==> src/rtl/ysyx_22050854_csr_pkg.sv <==
// Shared constants for the ysyx_22050854 machine-mode CSR and trap unit:
// CSR addresses, csr_op encoding, interrupt cause codes and mstatus bit positions.
package ysyx_22050854_csr_pkg;

  localparam logic [11:0] CSR_MSTATUS  = 12'h300;
  localparam logic [11:0] CSR_MIE      = 12'h304;
  localparam logic [11:0] CSR_MTVEC    = 12'h305;
  localparam logic [11:0] CSR_MSCRATCH = 12'h340;
  localparam logic [11:0] CSR_MEPC     = 12'h341;
  localparam logic [11:0] CSR_MCAUSE   = 12'h342;
  localparam logic [11:0] CSR_MTVAL    = 12'h343;
  localparam logic [11:0] CSR_MIP      = 12'h344;
  localparam logic [11:0] CSR_MCYCLE   = 12'hB00;
  localparam logic [11:0] CSR_MINSTRET = 12'hB02;
  localparam logic [11:0] CSR_MHARTID  = 12'hF14;

  typedef enum logic [1:0] {
    CSR_OP_RD = 2'b00,
    CSR_OP_RW = 2'b01,
    CSR_OP_RS = 2'b10,
    CSR_OP_RC = 2'b11
  } csr_op_e;

  localparam logic [4:0] IRQ_MSI = 5'd3;
  localparam logic [4:0] IRQ_MTI = 5'd7;
  localparam logic [4:0] IRQ_MEI = 5'd11;

  localparam int MSTATUS_MIE    = 3;
  localparam int MSTATUS_MPIE   = 7;
  localparam int MSTATUS_MPP_LO = 11;

endpackage

==> src/rtl/ysyx_22050854_csr_irq_arb.sv <==
// Fixed-priority machine interrupt arbiter: MEI > MSI > MTI.
// Purely combinational; o_code is 0 when nothing is pending.
module ysyx_22050854_csr_irq_arb
  import ysyx_22050854_csr_pkg::*;
#(
  parameter int XLEN = 64
) (
  input  logic [XLEN-1:0] i_pend,
  output logic            o_any,
  output logic [4:0]      o_code
);

  localparam logic [XLEN-1:0] IRQ_BITS = XLEN'(12'h888);

  logic [XLEN-1:0] w_pend;

  assign w_pend = i_pend & IRQ_BITS;

  always_comb begin
    o_any  = |w_pend;
    o_code = '0;
    if (w_pend[IRQ_MEI])      o_code = IRQ_MEI;
    else if (w_pend[IRQ_MSI]) o_code = IRQ_MSI;
    else if (w_pend[IRQ_MTI]) o_code = IRQ_MTI;
  end

endmodule

==> src/rtl/ysyx_22050854_csr_trap_unit.sv <==
// Machine-mode CSR file with interrupt arbitration, trap entry/return and mcycle/minstret.
// CSR reads are combinational; the fetch redirect is a registered one-cycle pulse.
module ysyx_22050854_csr_trap_unit
  import ysyx_22050854_csr_pkg::*;
#(
  parameter int              XLEN        = 64,
  parameter logic [XLEN-1:0] RESET_MTVEC = 'h8000_0000,
  parameter logic [XLEN-1:0] HARTID      = '0,
  parameter bit              VECTORED_EN = 1'b1
) (
  input  logic            clock,
  input  logic            reset,
  input  logic            csr_valid,
  input  logic [1:0]      csr_op,
  input  logic [11:0]     csr_addr,
  input  logic [XLEN-1:0] csr_wsrc,
  output logic [XLEN-1:0] csr_rdata,
  output logic            csr_illegal,
  input  logic            exc_valid,
  input  logic [4:0]      exc_cause,
  input  logic [XLEN-1:0] exc_pc,
  input  logic [XLEN-1:0] exc_tval,
  input  logic            mret,
  input  logic            irq_window,
  input  logic [XLEN-1:0] boundary_pc,
  input  logic            instret,
  input  logic            msip,
  input  logic            mtip,
  input  logic            meip,
  output logic            redirect_valid,
  output logic [XLEN-1:0] redirect_pc,
  output logic            irq_taken
);

  localparam logic [XLEN-1:0] IRQ_BITS = XLEN'(12'h888);

  logic            r_mstatus_mie;
  logic            r_mstatus_mpie;
  logic [XLEN-1:0] r_mie;
  logic [XLEN-1:0] r_mtvec;
  logic [XLEN-1:0] r_mepc;
  logic [XLEN-1:0] r_mcause;
  logic [XLEN-1:0] r_mtval;
  logic [XLEN-1:0] r_mscratch;
  logic [XLEN-1:0] r_mcycle;
  logic [XLEN-1:0] r_minstret;
  logic            r_redirect_vld;
  logic [XLEN-1:0] r_redirect_pc;

  csr_op_e         w_op;
  logic [XLEN-1:0] w_mstatus;
  logic [XLEN-1:0] w_mip;
  logic [XLEN-1:0] w_pend;
  logic [XLEN-1:0] w_rdata;
  logic [XLEN-1:0] w_wval;
  logic [XLEN-1:0] w_base;
  logic [XLEN-1:0] w_irq_tgt;
  logic            w_mapped;
  logic            w_we;
  logic            w_irq_any;
  logic [4:0]      w_irq_code;

  assign w_op = csr_op_e'(csr_op);

  always_comb begin
    w_mstatus                      = '0;
    w_mstatus[MSTATUS_MIE]         = r_mstatus_mie;
    w_mstatus[MSTATUS_MPIE]        = r_mstatus_mpie;
    w_mstatus[MSTATUS_MPP_LO +: 2] = 2'b11;
    w_mip                          = '0;
    w_mip[IRQ_MSI]                 = msip;
    w_mip[IRQ_MTI]                 = mtip;
    w_mip[IRQ_MEI]                 = meip;
  end

  assign w_pend = w_mip & r_mie & {XLEN{r_mstatus_mie}};

  ysyx_22050854_csr_irq_arb #(.XLEN(XLEN)) u_irq_arb (
    .i_pend (w_pend),
    .o_any  (w_irq_any),
    .o_code (w_irq_code)
  );

  assign irq_taken = irq_window & w_irq_any & ~exc_valid;

  always_comb begin
    w_rdata  = '0;
    w_mapped = 1'b1;
    case (csr_addr)
      CSR_MSTATUS:  w_rdata = w_mstatus;
      CSR_MIE:      w_rdata = r_mie;
      CSR_MTVEC:    w_rdata = r_mtvec;
      CSR_MSCRATCH: w_rdata = r_mscratch;
      CSR_MEPC:     w_rdata = r_mepc;
      CSR_MCAUSE:   w_rdata = r_mcause;
      CSR_MTVAL:    w_rdata = r_mtval;
      CSR_MIP:      w_rdata = w_mip;
      CSR_MCYCLE:   w_rdata = r_mcycle;
      CSR_MINSTRET: w_rdata = r_minstret;
      CSR_MHARTID:  w_rdata = HARTID;
      default:      w_mapped = 1'b0;
    endcase
  end

  assign csr_rdata   = w_rdata;
  assign csr_illegal = ~w_mapped | ((csr_addr == CSR_MHARTID) & (w_op != CSR_OP_RD));

  always_comb begin
    w_wval = w_rdata;
    case (w_op)
      CSR_OP_RW: w_wval = csr_wsrc;
      CSR_OP_RS: w_wval = w_rdata | csr_wsrc;
      CSR_OP_RC: w_wval = w_rdata & ~csr_wsrc;
      default:   w_wval = w_rdata;
    endcase
  end

  // Any trap or mret in the same cycle swallows the CSR instruction entirely.
  assign w_we = csr_valid & (w_op != CSR_OP_RD) & ~csr_illegal & ~exc_valid & ~irq_taken & ~mret;

  assign w_base    = {r_mtvec[XLEN-1:2], 2'b00};
  assign w_irq_tgt = r_mtvec[0] ? (w_base + XLEN'({w_irq_code, 2'b00})) : w_base;

  always_ff @(posedge clock or posedge reset) begin
    if (reset) begin
      r_mstatus_mie  <= 1'b0;
      r_mstatus_mpie <= 1'b0;
      r_mie          <= '0;
      r_mtvec        <= RESET_MTVEC;
      r_mepc         <= '0;
      r_mcause       <= '0;
      r_mtval        <= '0;
      r_mscratch     <= '0;
      r_mcycle       <= '0;
      r_minstret     <= '0;
      r_redirect_vld <= 1'b0;
      r_redirect_pc  <= '0;
    end else begin
      r_redirect_vld <= exc_valid | irq_taken | mret;
      r_mcycle       <= r_mcycle + XLEN'(1);
      r_minstret     <= r_minstret + XLEN'(instret);
      if (exc_valid || irq_taken) begin
        r_mepc         <= (exc_valid ? exc_pc : boundary_pc) & ~XLEN'(3);
        r_mcause       <= exc_valid ? XLEN'(exc_cause)
                                    : ((XLEN'(1) << (XLEN - 1)) | XLEN'(w_irq_code));
        r_mtval        <= exc_valid ? exc_tval : '0;
        r_mstatus_mpie <= r_mstatus_mie;
        r_mstatus_mie  <= 1'b0;
        r_redirect_pc  <= exc_valid ? w_base : w_irq_tgt;
      end else if (mret) begin
        r_mstatus_mie  <= r_mstatus_mpie;
        r_mstatus_mpie <= 1'b1;
        r_redirect_pc  <= r_mepc;
      end else if (w_we) begin
        case (csr_addr)
          CSR_MSTATUS: begin
            r_mstatus_mie  <= w_wval[MSTATUS_MIE];
            r_mstatus_mpie <= w_wval[MSTATUS_MPIE];
          end
          CSR_MIE:      r_mie      <= w_wval & IRQ_BITS;
          CSR_MTVEC:    r_mtvec    <= {w_wval[XLEN-1:2], 1'b0, w_wval[0] & VECTORED_EN};
          CSR_MEPC:     r_mepc     <= {w_wval[XLEN-1:2], 2'b00};
          CSR_MCAUSE:   r_mcause   <= w_wval;
          CSR_MTVAL:    r_mtval    <= w_wval;
          CSR_MSCRATCH: r_mscratch <= w_wval;
          CSR_MCYCLE:   r_mcycle   <= w_wval;
          CSR_MINSTRET: r_minstret <= w_wval;
          default: ;
        endcase
      end
    end
  end

  assign redirect_valid = r_redirect_vld;
  assign redirect_pc    = r_redirect_pc;

endmodule

==> config.mk <==
export PLATFORM = asap7
export DESIGN_NAME = ysyx_22050854_csr_trap_unit
export DESIGN_NICKNAME = d
export VERILOG_FILES = /design/src/rtl/ysyx_22050854_csr_pkg.sv /design/src/rtl/ysyx_22050854_csr_irq_arb.sv /design/src/rtl/ysyx_22050854_csr_trap_unit.sv
export SDC_FILE = /design/constraint.sdc
export NUM_CORES = 2
export LEC_CHECK = 0
export BUFFER_PORTS_ARGS = -buffer_cell BUFx2_ASAP7_75t_R
export CAP_MARGIN = 20
export CORE_ASPECT_RATIO = 0.9
export CORE_MARGIN = 1
export CORE_UTILIZATION = 45
export CORNER = BC
export DETAILED_ROUTE_END_ITERATION = 10
export PLACE_DENSITY_LB_ADDON = 0.05
export SLEW_MARGIN = 5
export SYNTH_ARGS = -nofsm -noshare
export SYNTH_HDL_FRONTEND = slang
export SYNTH_SLANG_ARGS = --single-unit
==> constraint.sdc <==
# times in ps, capacitances in fF
create_clock -name clock -period 4270 [get_ports clock]
set_input_delay 640.5 -clock clock [delete_from_list [all_inputs] [get_ports clock]]
set_output_delay 640.5 -clock clock [all_outputs]
set_load 5 [all_outputs]
==> asap7_excerpts/config.mk <==
# Excerpt of asap7/config.mk
# A value set with ?= is a default, which the design's own settings replace.
export DONT_USE_CELLS          = *x1p*_ASAP7* *xp*_ASAP7*
export DONT_USE_CELLS          += SDF* ICG*
export IO_PLACER_H             ?= M4
export IO_PLACER_V             ?= M5
export MIN_ROUTING_LAYER       ?= M2
export MIN_CLK_ROUTING_LAYER   ?= M4
export MAX_ROUTING_LAYER       ?= M7
==> asap7_excerpts/tech.lef <==
# Excerpt of asap7/lef/asap7_tech_1x_201209.lef
LAYER M2
  TYPE ROUTING ;
  DIRECTION HORIZONTAL ;
  WIDTH 0.018 ;
  PITCH 0.045 0.036 ;
END M2
LAYER M3
  TYPE ROUTING ;
  DIRECTION VERTICAL ;
  PITCH 0.036 ;
  WIDTH 0.018 ;
END M3
LAYER M4
  TYPE ROUTING ;
  DIRECTION HORIZONTAL ;
  PITCH 0.048 ;
  WIDTH 0.024 ;
END M4
LAYER M5
  TYPE ROUTING ;
  DIRECTION VERTICAL ;
  PITCH 0.048 ;
  WIDTH 0.024 ;
END M5
LAYER M6
  TYPE ROUTING ;
  DIRECTION HORIZONTAL ;
  PITCH 0.064 ;
  WIDTH 0.032 ;
END M6
LAYER M7
  TYPE ROUTING ;
  DIRECTION VERTICAL ;
  PITCH 0.064 ;
  WIDTH 0.032 ;
  TYPE ROUTING ;
  DIRECTION VERTICAL ;
END M7
# Excerpt of asap7/lef/asap7sc7p5t_28_R_1x_220121a.lef
SITE asap7sc7p5t
  CLASS CORE ;
  SIZE 0.054 BY 0.270 ;
END asap7sc7p5t
==> asap7_excerpts/setRC.tcl <==
# Excerpt of asap7/setRC.tcl
# Resistance in kohm and capacitance in fF, per um of wire. Final timing uses extracted values instead.
set_layer_rc -layer M2 -resistance 4.62311E-02 -capacitance 1.84542E-01
set_layer_rc -layer M3 -resistance 3.63251E-02 -capacitance 1.53955E-01
set_layer_rc -layer M4 -resistance 2.03083E-02 -capacitance 1.89434E-01
set_layer_rc -layer M5 -resistance 1.93005E-02 -capacitance 1.71593E-01
set_layer_rc -layer M6 -resistance 1.18619E-02 -capacitance 1.76146E-01
set_layer_rc -layer M7 -resistance 1.25311E-02 -capacitance 1.47030E-01
set_wire_rc -signal -resistance 3.23151E-02 -capacitance 1.73323E-01
set_wire_rc -clock -resistance 5.13971E-02 -capacitance 1.44549E-01
==> asap7_excerpts/cells.lib <==
/* An excerpt, not the whole library; the values are those that the flow read. Cells: for some kinds
   of gate, the type with the most instances after synthesis. Some cells of the worst setup path
   after synthesis are included. Delay tables are given for some arcs of that path. Where several
   tables fit an arc's edges, the slowest sets its delay; tables that set no delay on this path are
   left out. All files have the units and conditions of the first. Other cells, attributes and
   tables are omitted. */
/* asap7/lib/NLDM/asap7sc7p5t_AO_RVT_FF_nldm_211120.lib.gz */
library (asap7sc7p5t_AO_RVT_FF_nldm_211120) {
  delay_model : table_lookup;
  capacitive_load_unit (1,ff);
  leakage_power_unit : "1pW";
  time_unit : "1ps";
  voltage_unit : "1V";
  nom_temperature : 0;
  nom_voltage : 0.77;
  operating_conditions (PVT_0P77V_0C) {
    process : 1;
    temperature : 0;
    voltage : 0.77;
  }
  cell (AO21x1_ASAP7_75t_R) {
    area : 0.08748;
    leakage_power () {
      value : 82.0151;
    }
    pin (Y) {
      direction : output;
      function : "(A1 * A2) + (B)";
    }
    pin (A1) {
      direction : input;
      capacitance : 0.620008;
    }
    pin (A2) {
      direction : input;
      capacitance : 0.634173;
    }
    pin (B) {
      direction : input;
      capacitance : 0.634463;
    }
  }
}
/* asap7/lib/NLDM/asap7sc7p5t_INVBUF_RVT_FF_nldm_220122.lib.gz */
library (asap7sc7p5t_INVBUF_RVT_FF_nldm_211120) {
  cell (BUFx2_ASAP7_75t_R) {
    area : 0.0729;
    leakage_power () {
      value : 86.9786;
    }
    pin (Y) {
      direction : output;
      function : "A";
    }
    pin (A) {
      direction : input;
      capacitance : 0.577042;
    }
  }
  cell (INVx1_ASAP7_75t_R) {
    area : 0.04374;
    leakage_power () {
      value : 32.6162;
    }
    pin (Y) {
      direction : output;
      function : "!A";
    }
    pin (A) {
      direction : input;
      capacitance : 0.683716;
    }
  }
}
/* asap7/lib/NLDM/asap7sc7p5t_OA_RVT_FF_nldm_211120.lib.gz */
library (asap7sc7p5t_OA_RVT_FF_nldm_211120) {
  lu_table_template (delay_template_7x7_x1) {
    variable_1 : input_net_transition;
    variable_2 : total_output_net_capacitance;
  }
  cell (OA222x2_ASAP7_75t_R) {
    area : 0.17496;
    pin (Y) {
      direction : output;
      function : "(A1 * B1 * C1) + (A1 * B1 * C2) + (A1 * B2 * C1) + (A1 * B2 * C2) + (A2 * B1 * C1) + (A2 * B1 * C2) + (A2 * B2 * C1) + (A2 * B2 * C2)";
      timing () {
        related_pin : "C1";
        timing_sense : positive_unate;
        timing_type : combinational;
        when : "(!A1 * A2 * !B1 * B2 * !C2)";
        cell_rise (delay_template_7x7_x1) {
          index_1 ("5, 10, 20, 40, 80, 160, 320");
          index_2 ("1.44, 2.88, 5.76, 11.52, 23.04, 46.08, 92.16");
          values ( \
            "25.4271, 28.482, 33.5096, 42.1143, 57.8748, 88.4759, 149.307", \
            "26.1863, 29.2609, 34.2568, 42.8826, 58.6437, 89.2416, 150.079", \
            "27.5045, 30.5784, 35.584, 44.1955, 59.9701, 90.5744, 151.411", \
            "29.7437, 32.8308, 37.8956, 46.499, 62.2892, 92.8659, 153.693", \
            "33.3112, 36.4896, 41.6166, 50.4198, 66.2716, 96.9612, 157.778", \
            "38.3805, 41.6969, 47.0009, 55.8336, 71.8185, 102.563, 163.613", \
            "44.5873, 48.3145, 53.9795, 63.1168, 79.3503, 110.194, 171.193" \
          );
        }
      }
    }
    pin (A1) {
      direction : input;
      capacitance : 0.652848;
    }
    pin (A2) {
      direction : input;
      capacitance : 0.609361;
    }
    pin (B1) {
      direction : input;
      capacitance : 0.608128;
    }
    pin (B2) {
      direction : input;
      capacitance : 0.56258;
    }
    pin (C1) {
      direction : input;
      capacitance : 0.611638;
    }
    pin (C2) {
      direction : input;
      capacitance : 0.578249;
    }
  }
}
/* asap7/lib/NLDM/asap7sc7p5t_SIMPLE_RVT_FF_nldm_211120.lib.gz */
library (asap7sc7p5t_SIMPLE_RVT_FF_nldm_250407) {
  lu_table_template (delay_template_7x7) {
    variable_1 : input_net_transition;
    variable_2 : total_output_net_capacitance;
  }
  cell (NAND2x1_ASAP7_75t_R) {
    area : 0.08748;
    pin (Y) {
      direction : output;
      function : "(!A) + (!B)";
      timing () {
        related_pin : "B";
        timing_sense : negative_unate;
        timing_type : combinational;
        cell_rise (delay_template_7x7) {
          index_1 ("5, 10, 20, 40, 80, 160, 320");
          index_2 ("0.72, 1.44, 2.88, 5.76, 11.52, 23.04, 46.08");
          values ( \
            "6.22961, 8.31209, 12.2772, 19.9626, 35.14, 65.3641, 125.764", \
            "7.80387, 9.91639, 13.8902, 21.6295, 36.8554, 67.1283, 127.512", \
            "10.0462, 12.84, 17.2648, 25.0184, 40.2995, 70.6058, 131.058", \
            "13.3297, 16.99, 22.7989, 31.8865, 47.2529, 77.6117, 138.115", \
            "18.2496, 23.0692, 30.6842, 42.7136, 61.0688, 91.7357, 152.261", \
            "25.8527, 32.0535, 42.1948, 58.0262, 82.2779, 119.461, 180.477", \
            "38.1517, 46.3585, 59.5284, 80.5217, 112.785, 161.697, 236.168" \
          );
        }
      }
    }
    pin (A) {
      direction : input;
      capacitance : 1.07898;
    }
    pin (B) {
      direction : input;
      capacitance : 1.08055;
    }
  }
  cell (NOR3x1_ASAP7_75t_R) {
    area : 0.16038;
    pin (Y) {
      direction : output;
      function : "(!A * !B * !C)";
      timing () {
        related_pin : "B";
        timing_sense : negative_unate;
        timing_type : combinational;
        cell_fall (delay_template_7x7) {
          index_1 ("5, 10, 20, 40, 80, 160, 320");
          index_2 ("0.72, 1.44, 2.88, 5.76, 11.52, 23.04, 46.08");
          values ( \
            "8.40637, 10.2052, 13.6794, 20.475, 33.9215, 60.7056, 114.203", \
            "9.85096, 11.6699, 15.1826, 22.0241, 35.4982, 62.2836, 115.812", \
            "12.4117, 14.5672, 18.2707, 25.1415, 38.6709, 65.4916, 119.049", \
            "15.9457, 18.6904, 23.5015, 31.4062, 45.0915, 71.9408, 125.494", \
            "20.7883, 24.4235, 30.5755, 40.8467, 57.4381, 84.9124, 138.49", \
            "27.8126, 32.4058, 40.4233, 53.8723, 75.5262, 109.448, 164.545", \
            "38.0671, 43.9657, 54.4301, 71.7294, 100.177, 144.355, 213.124" \
          );
        }
      }
    }
    pin (A) {
      direction : input;
      capacitance : 1.43523;
    }
    pin (B) {
      direction : input;
      capacitance : 1.39649;
    }
    pin (C) {
      direction : input;
      capacitance : 1.3572;
    }
  }
  cell (OR3x1_ASAP7_75t_R) {
    area : 0.08748;
    cell_leakage_power : 72.8067;
    leakage_power () {
      value : 72.8067;
    }
    pin (Y) {
      direction : output;
      function : "(A) + (B) + (C)";
    }
    pin (A) {
      direction : input;
      capacitance : 0.653695;
    }
    pin (B) {
      direction : input;
      capacitance : 0.613187;
    }
    pin (C) {
      direction : input;
      capacitance : 0.646268;
    }
  }
}
/* asap7/lib/NLDM/asap7sc7p5t_SEQ_RVT_FF_nldm_220123.lib */
library (asap7sc7p5t_SEQ_RVT_FF_nldm_220123) {
  cell (DFFASRHQNx1_ASAP7_75t_R) {
    area : 0.37908;
    leakage_power () {
      value : 190.671;
    }
    pin (QN) {
      direction : output;
      function : "IQN";
    }
    pin (CLK) {
      direction : input;
      capacitance : 0.503152;
    }
    pin (D) {
      direction : input;
      capacitance : 0.623429;
    }
    pin (RESETN) {
      direction : input;
      capacitance : 0.802909;
    }
    pin (SETN) {
      direction : input;
      capacitance : 1.16446;
    }
    ff (IQN,IQNN) {
      clear : "!SETN";
      clocked_on : "CLK";
      next_state : "!D";
      preset : "!RESETN";
    }
  }
}
# Cells and area after synthesis, for the excerpt's cell types
[synth_cells_by_type]
columns = ["cell", "n", "total_area_um2"]
rows = [
  ["DFFASRHQNx1", 513, 194.468],
  ["INVx1", 466, 20.383],
  ["AO21x1", 329, 28.781],
  ["BUFx2", 304, 22.162],
  ["OR3x1", 302, 26.419],
  ["NAND2x1", 290, 25.369],
  ["OA222x2", 29, 5.074],
  ["NOR3x1", 12, 1.925],
  ["other types (37)", 1769, 201.204],
  ["all cells", 4014, 525.784],
]

# Worst setup path after synthesis, arc by arc
# OpenSTA, ideal clock, no wires.
[synth_path_start]
kind = "input-to-output"
port_arrival_ps = 640.5
[synth_path_arcs]
columns = ["cell", "arc", "edges", "input_transition_ps", "load_fF", "arc_delay_ps"]
rows = [
  ["BUFx3", "A->Y", "rise->rise", 0.0, 7.59, 16.4],
  ["NOR3x1", "B->Y", "rise->fall", 18.2, 4.31, 21.1],
  ["NAND2x1", "B->Y", "fall->rise", 29.5, 6.04, 29.0],
  ["OR3x1", "B->Y", "rise->rise", 41.9, 1.15, 18.3],
  ["BUFx2", "A->Y", "rise->rise", 10.0, 5.96, 21.1],
  ["BUFx3", "A->Y", "rise->rise", 20.6, 6.27, 21.0],
  ["BUFx2", "A->Y", "rise->rise", 15.9, 6.29, 23.1],
  ["OA222x2", "C1->Y", "rise->rise", 21.6, 0.68, 26.1],
  ["INVx1", "A->Y", "rise->fall", 9.1, 0.61, 5.4],
  ["OR4x1", "B->Y", "fall->fall", 5.8, 5.00, 37.3],
]
[synth_path_end]
t_arrival_ps = 859.2
required_time_ps = 3629.5
setup_slack_ps = 2770.3

==> qor.csv <==
stage,metric,value,unit
power_and_ir_drop,p_switching,136,uW
job,drv_cap,0,
layout,drive_gt1_frac,0.293,
place,hpwlAfterDp,13800,um
detailed_routing,dr_total_vias,46100,
yosys,yosysMostFrequentCell,DFFASRHQNx1,
detailed_routing,dr.pass1.iters,6,
sta,rsz0062_at_grt,no,
yosys,synth_cell_type_count,45,
worst_setup_path,arrival,1074,ps
layout,fillers,6616,
detailed_routing,wl_m2,6420,um
clocking,htreeDepth,1,
power_and_ir_drop,power_density,700,nW/um2
clocking,cts_setup_buffers,0,
floorplan,dieHeight,34.4,um
detailed_routing,drc,0,
yosys,ys.flop_type,DFFASRHQNx1,
global_route,track_usage,0.172,
sta,fin_setup_tns,0,ps
place,postPlaceCellArea,564,um2
clocking,hold_buffers,0,
sta,finalSetupViolations,0,
detailed_routing,drt_iter0_drc,1190,
sta,slew-limit-headroom,0.0862,
sta,worst_slew_pin_slew,292,ps
worst_hold_path,hold_path_class,reg -> reg,
yosys,syn_inst,4014,
global_route,grt_pass1_wl,26700,um
detailed_routing,routed_via_density,9.26,
layout,design_area,577,um2
floorplan,ioPinCount,416,
floorplan,dieArea,1310,um2
clocking,cts_sinks,513,
yosys,synth.top_cell.area_share,0.370,
layout,multi_input_area,285,um2
yosys,yosysWarnings,1,
power_and_ir_drop,internal_power,267,uW
clocking,cts_tree,done,
worst_setup_path,cp-end-kind,output port,
place,gp_congestion,0.632,
floorplan,core_area,1160,um2
detailed_routing,wl_per_cell,3.95,um
global_route,globalRoute.totalOverflow,0,
layout,nets,4945,
clocking,cts-resized-gates,0,
worst_setup_path,crit_fanout,56,
worst_setup_path,path_class,in -> out,
yosys,synth_common_cells,"DFFASRHQNx1, INVx1, AO21x1, BUFx2, OR3x1",
worst_setup_path,r2r_setup_slack,3742,ps
power_and_ir_drop,combPwrFrac,0.236,
place,io_buffers,409,
yosys,synth_seq_cells,513,
floorplan,row_count,119,
floorplan,die_x,38.0,um
layout,area_growth,9.70,%
power_and_ir_drop,seqPwrFrac,0.409,
layout,utilization,0.499,
worst_setup_path,cp.required,3630,ps
yosys,synth_top_cells_by_area,"DFFASRHQNx1, AO21x1, OR3x1, NAND2x1, OA211x2",
power_and_ir_drop,pwr-share-clk,0.355,
sta,hold_viol,0,
sta,fin_crit_sh,0.401,
clocking,clk_latency,83,ps
sta,drv_slew,0,
clocking,cts.clk_slew.worst_paths,14,ps
power_and_ir_drop,ir_drop,0.386,mV
power_and_ir_drop,sw_frac_of_total,0.337,
yosys,yosysSeqAreaShare,0.370,
detailed_routing,m3_wirelength,9940,um
sta,max_freq,583,MHz
yosys,synth.largest_area_cell,DFFASRHQNx1,
detailed_routing,ant_nets,0,
clocking,clk_path_buf_depth,3,
floorplan,start_util,0.455,
worst_setup_path,start_kind,input pin,
global_route,grt_max_degree,129,
global_route,grt_pass1_vias,37900,
sta,finalCriticalPeriod,1714,ps
clocking,root_buffer,BUFx8,
yosys,syn-cell-area,526,um2
yosys,syn_area_per_cell,0.131,um2
clocking,cts_buffers,29,
power_and_ir_drop,power.leakage,328,nW
sta,skew,10.5,ps
outcome,run_status,completed,
yosys,async_flop_share,1.00,
layout,diodes,0,
detailed_routing,m4_length,2590,um
detailed_routing,drt-total-wl,19700,um
layout,regArea,194,um2
detailed_routing,top_layer,M5,
==> path summary, 6_finish.rpt <==
check,end,cells after the start,start
max reg2reg,r_mtvec[48],8,r_mie[11]
max in group asynchronous,redirect_pc[62],4,reset
min reg2reg,r_mcause[3],1,r_mcause[3]
max,csr_rdata[10],10,csr_addr[10]
min,r_mcause[3],1,r_mcause[3]
min in group asynchronous,r_mtvec[10],2,reset
==> layout make-up <==
class,count,area share
Timing Repair Buffer,449,0.0590
Tap cell,298,0.0151
Clock inverter,11,0.00202
Sequential cell,513,0.337
Tie cell,515,0.0391
Inverter,467,0.0355
Clock buffer,41,0.0187
Multi-Input combinational cell,2685,0.493
==> cell usage in the layout, fill, tap and decap left out, types with 13 or more instances in the layout <==
cell type	n
AO31x2	34
OR3x1	300
OA21x2	217
BUFx2	413
OR4x1	211
INVx1	464
TIEHIx1	513
OAI21x1	92
AOI211x1	30
AND4x1	75
AND2x2	127
AOI22x1	16
NOR2x1	59
OA22x2	49
BUFx3	31
OR2x2	59
NAND2x1	289
AO21x1	329
DFFASRHQNx1	513
AO221x1	13
OA222x2	29
OA211x2	200
XOR2x2	40
OA33x2	30
OR5x1	37
AOI21x1	36
AND3x1	198
OAI22x1	13
XNOR2x2	53
AO32x1	74
BUFx16f	27
==> critical path: stages <==
cell	delay [ps]
BUFx2	13
OR2x2	24
OR3x2	89
BUFx3	52
OR3x1	67
BUFx3	45
OA222x2	41
AND2x2	19
INVx1	5
BUFx2	18
==> power by group through the flow <==
stage	clock network, mW	registers [mW]	logic (mW)
2_1_floorplan	0	0.173	0.0732
3_3_place_gp	0	0.168	0.0934
3_5_place_dp	0	0.168	0.0936
5_1_grt	0.148	0.165	0.0982
4_1_cts	0.143	0.165	0.0938
6_report	0.144	0.165	0.0952
==> through the flow <==
| step | hold slack, ps | cells | power, mW | setup slack, ps |
|---|---|---|---|---|
| 3_5_place_dp | 37.9 | 4926 | 0.262 | 2571 |
| 5_1_grt | 39.2 | 4979 | 0.412 | 2550 |
| 3_3_place_gp | 37.5 | 4926 | 0.262 | 2574 |
| 2_1_floorplan | 36.5 | 4527 | 0.246 | 2309 |
| 6_report | 38.0 | 4979 | 0.404 | 2556 |
| 4_1_cts | 38.1 | 4978 | 0.402 | 2569 |
==> kinds of logic (layout without fill, tap and decap cells) <==
group | count (synthesis) | after routing | share of synthesized area
buf+inv | 814 | 968 | 0.0893
simple gates | 1393 | 1393 | 0.246
other cells | 2 | 515 | 0.000166
compound gates | 1199 | 1199 | 0.267
xor+xnor | 93 | 93 | 0.0284
flops | 513 | 513 | 0.370
==> sequential cells by signal (all words and copies together), names as in the netlist <==
name,cells
r_mcycle,64
r_mcause,64
redirect_pc,62
r_mepc,62
r_mscratch,64
redirect_valid,1
r_mie,3
r_mtval,64
r_mstatus_mpie,1
r_mtvec,63
r_mstatus_mie,1
r_minstret,64
==> routing by layer <==
metal	vias to the layer above	track usage
M5	0	0.0384
M1	15200	-
M2	26500	0.383
M6	0	0
M4	394	0.0482
M7	-	0
M3	4018	0.368
Note: power is estimated with default switching activity, not from simulation.
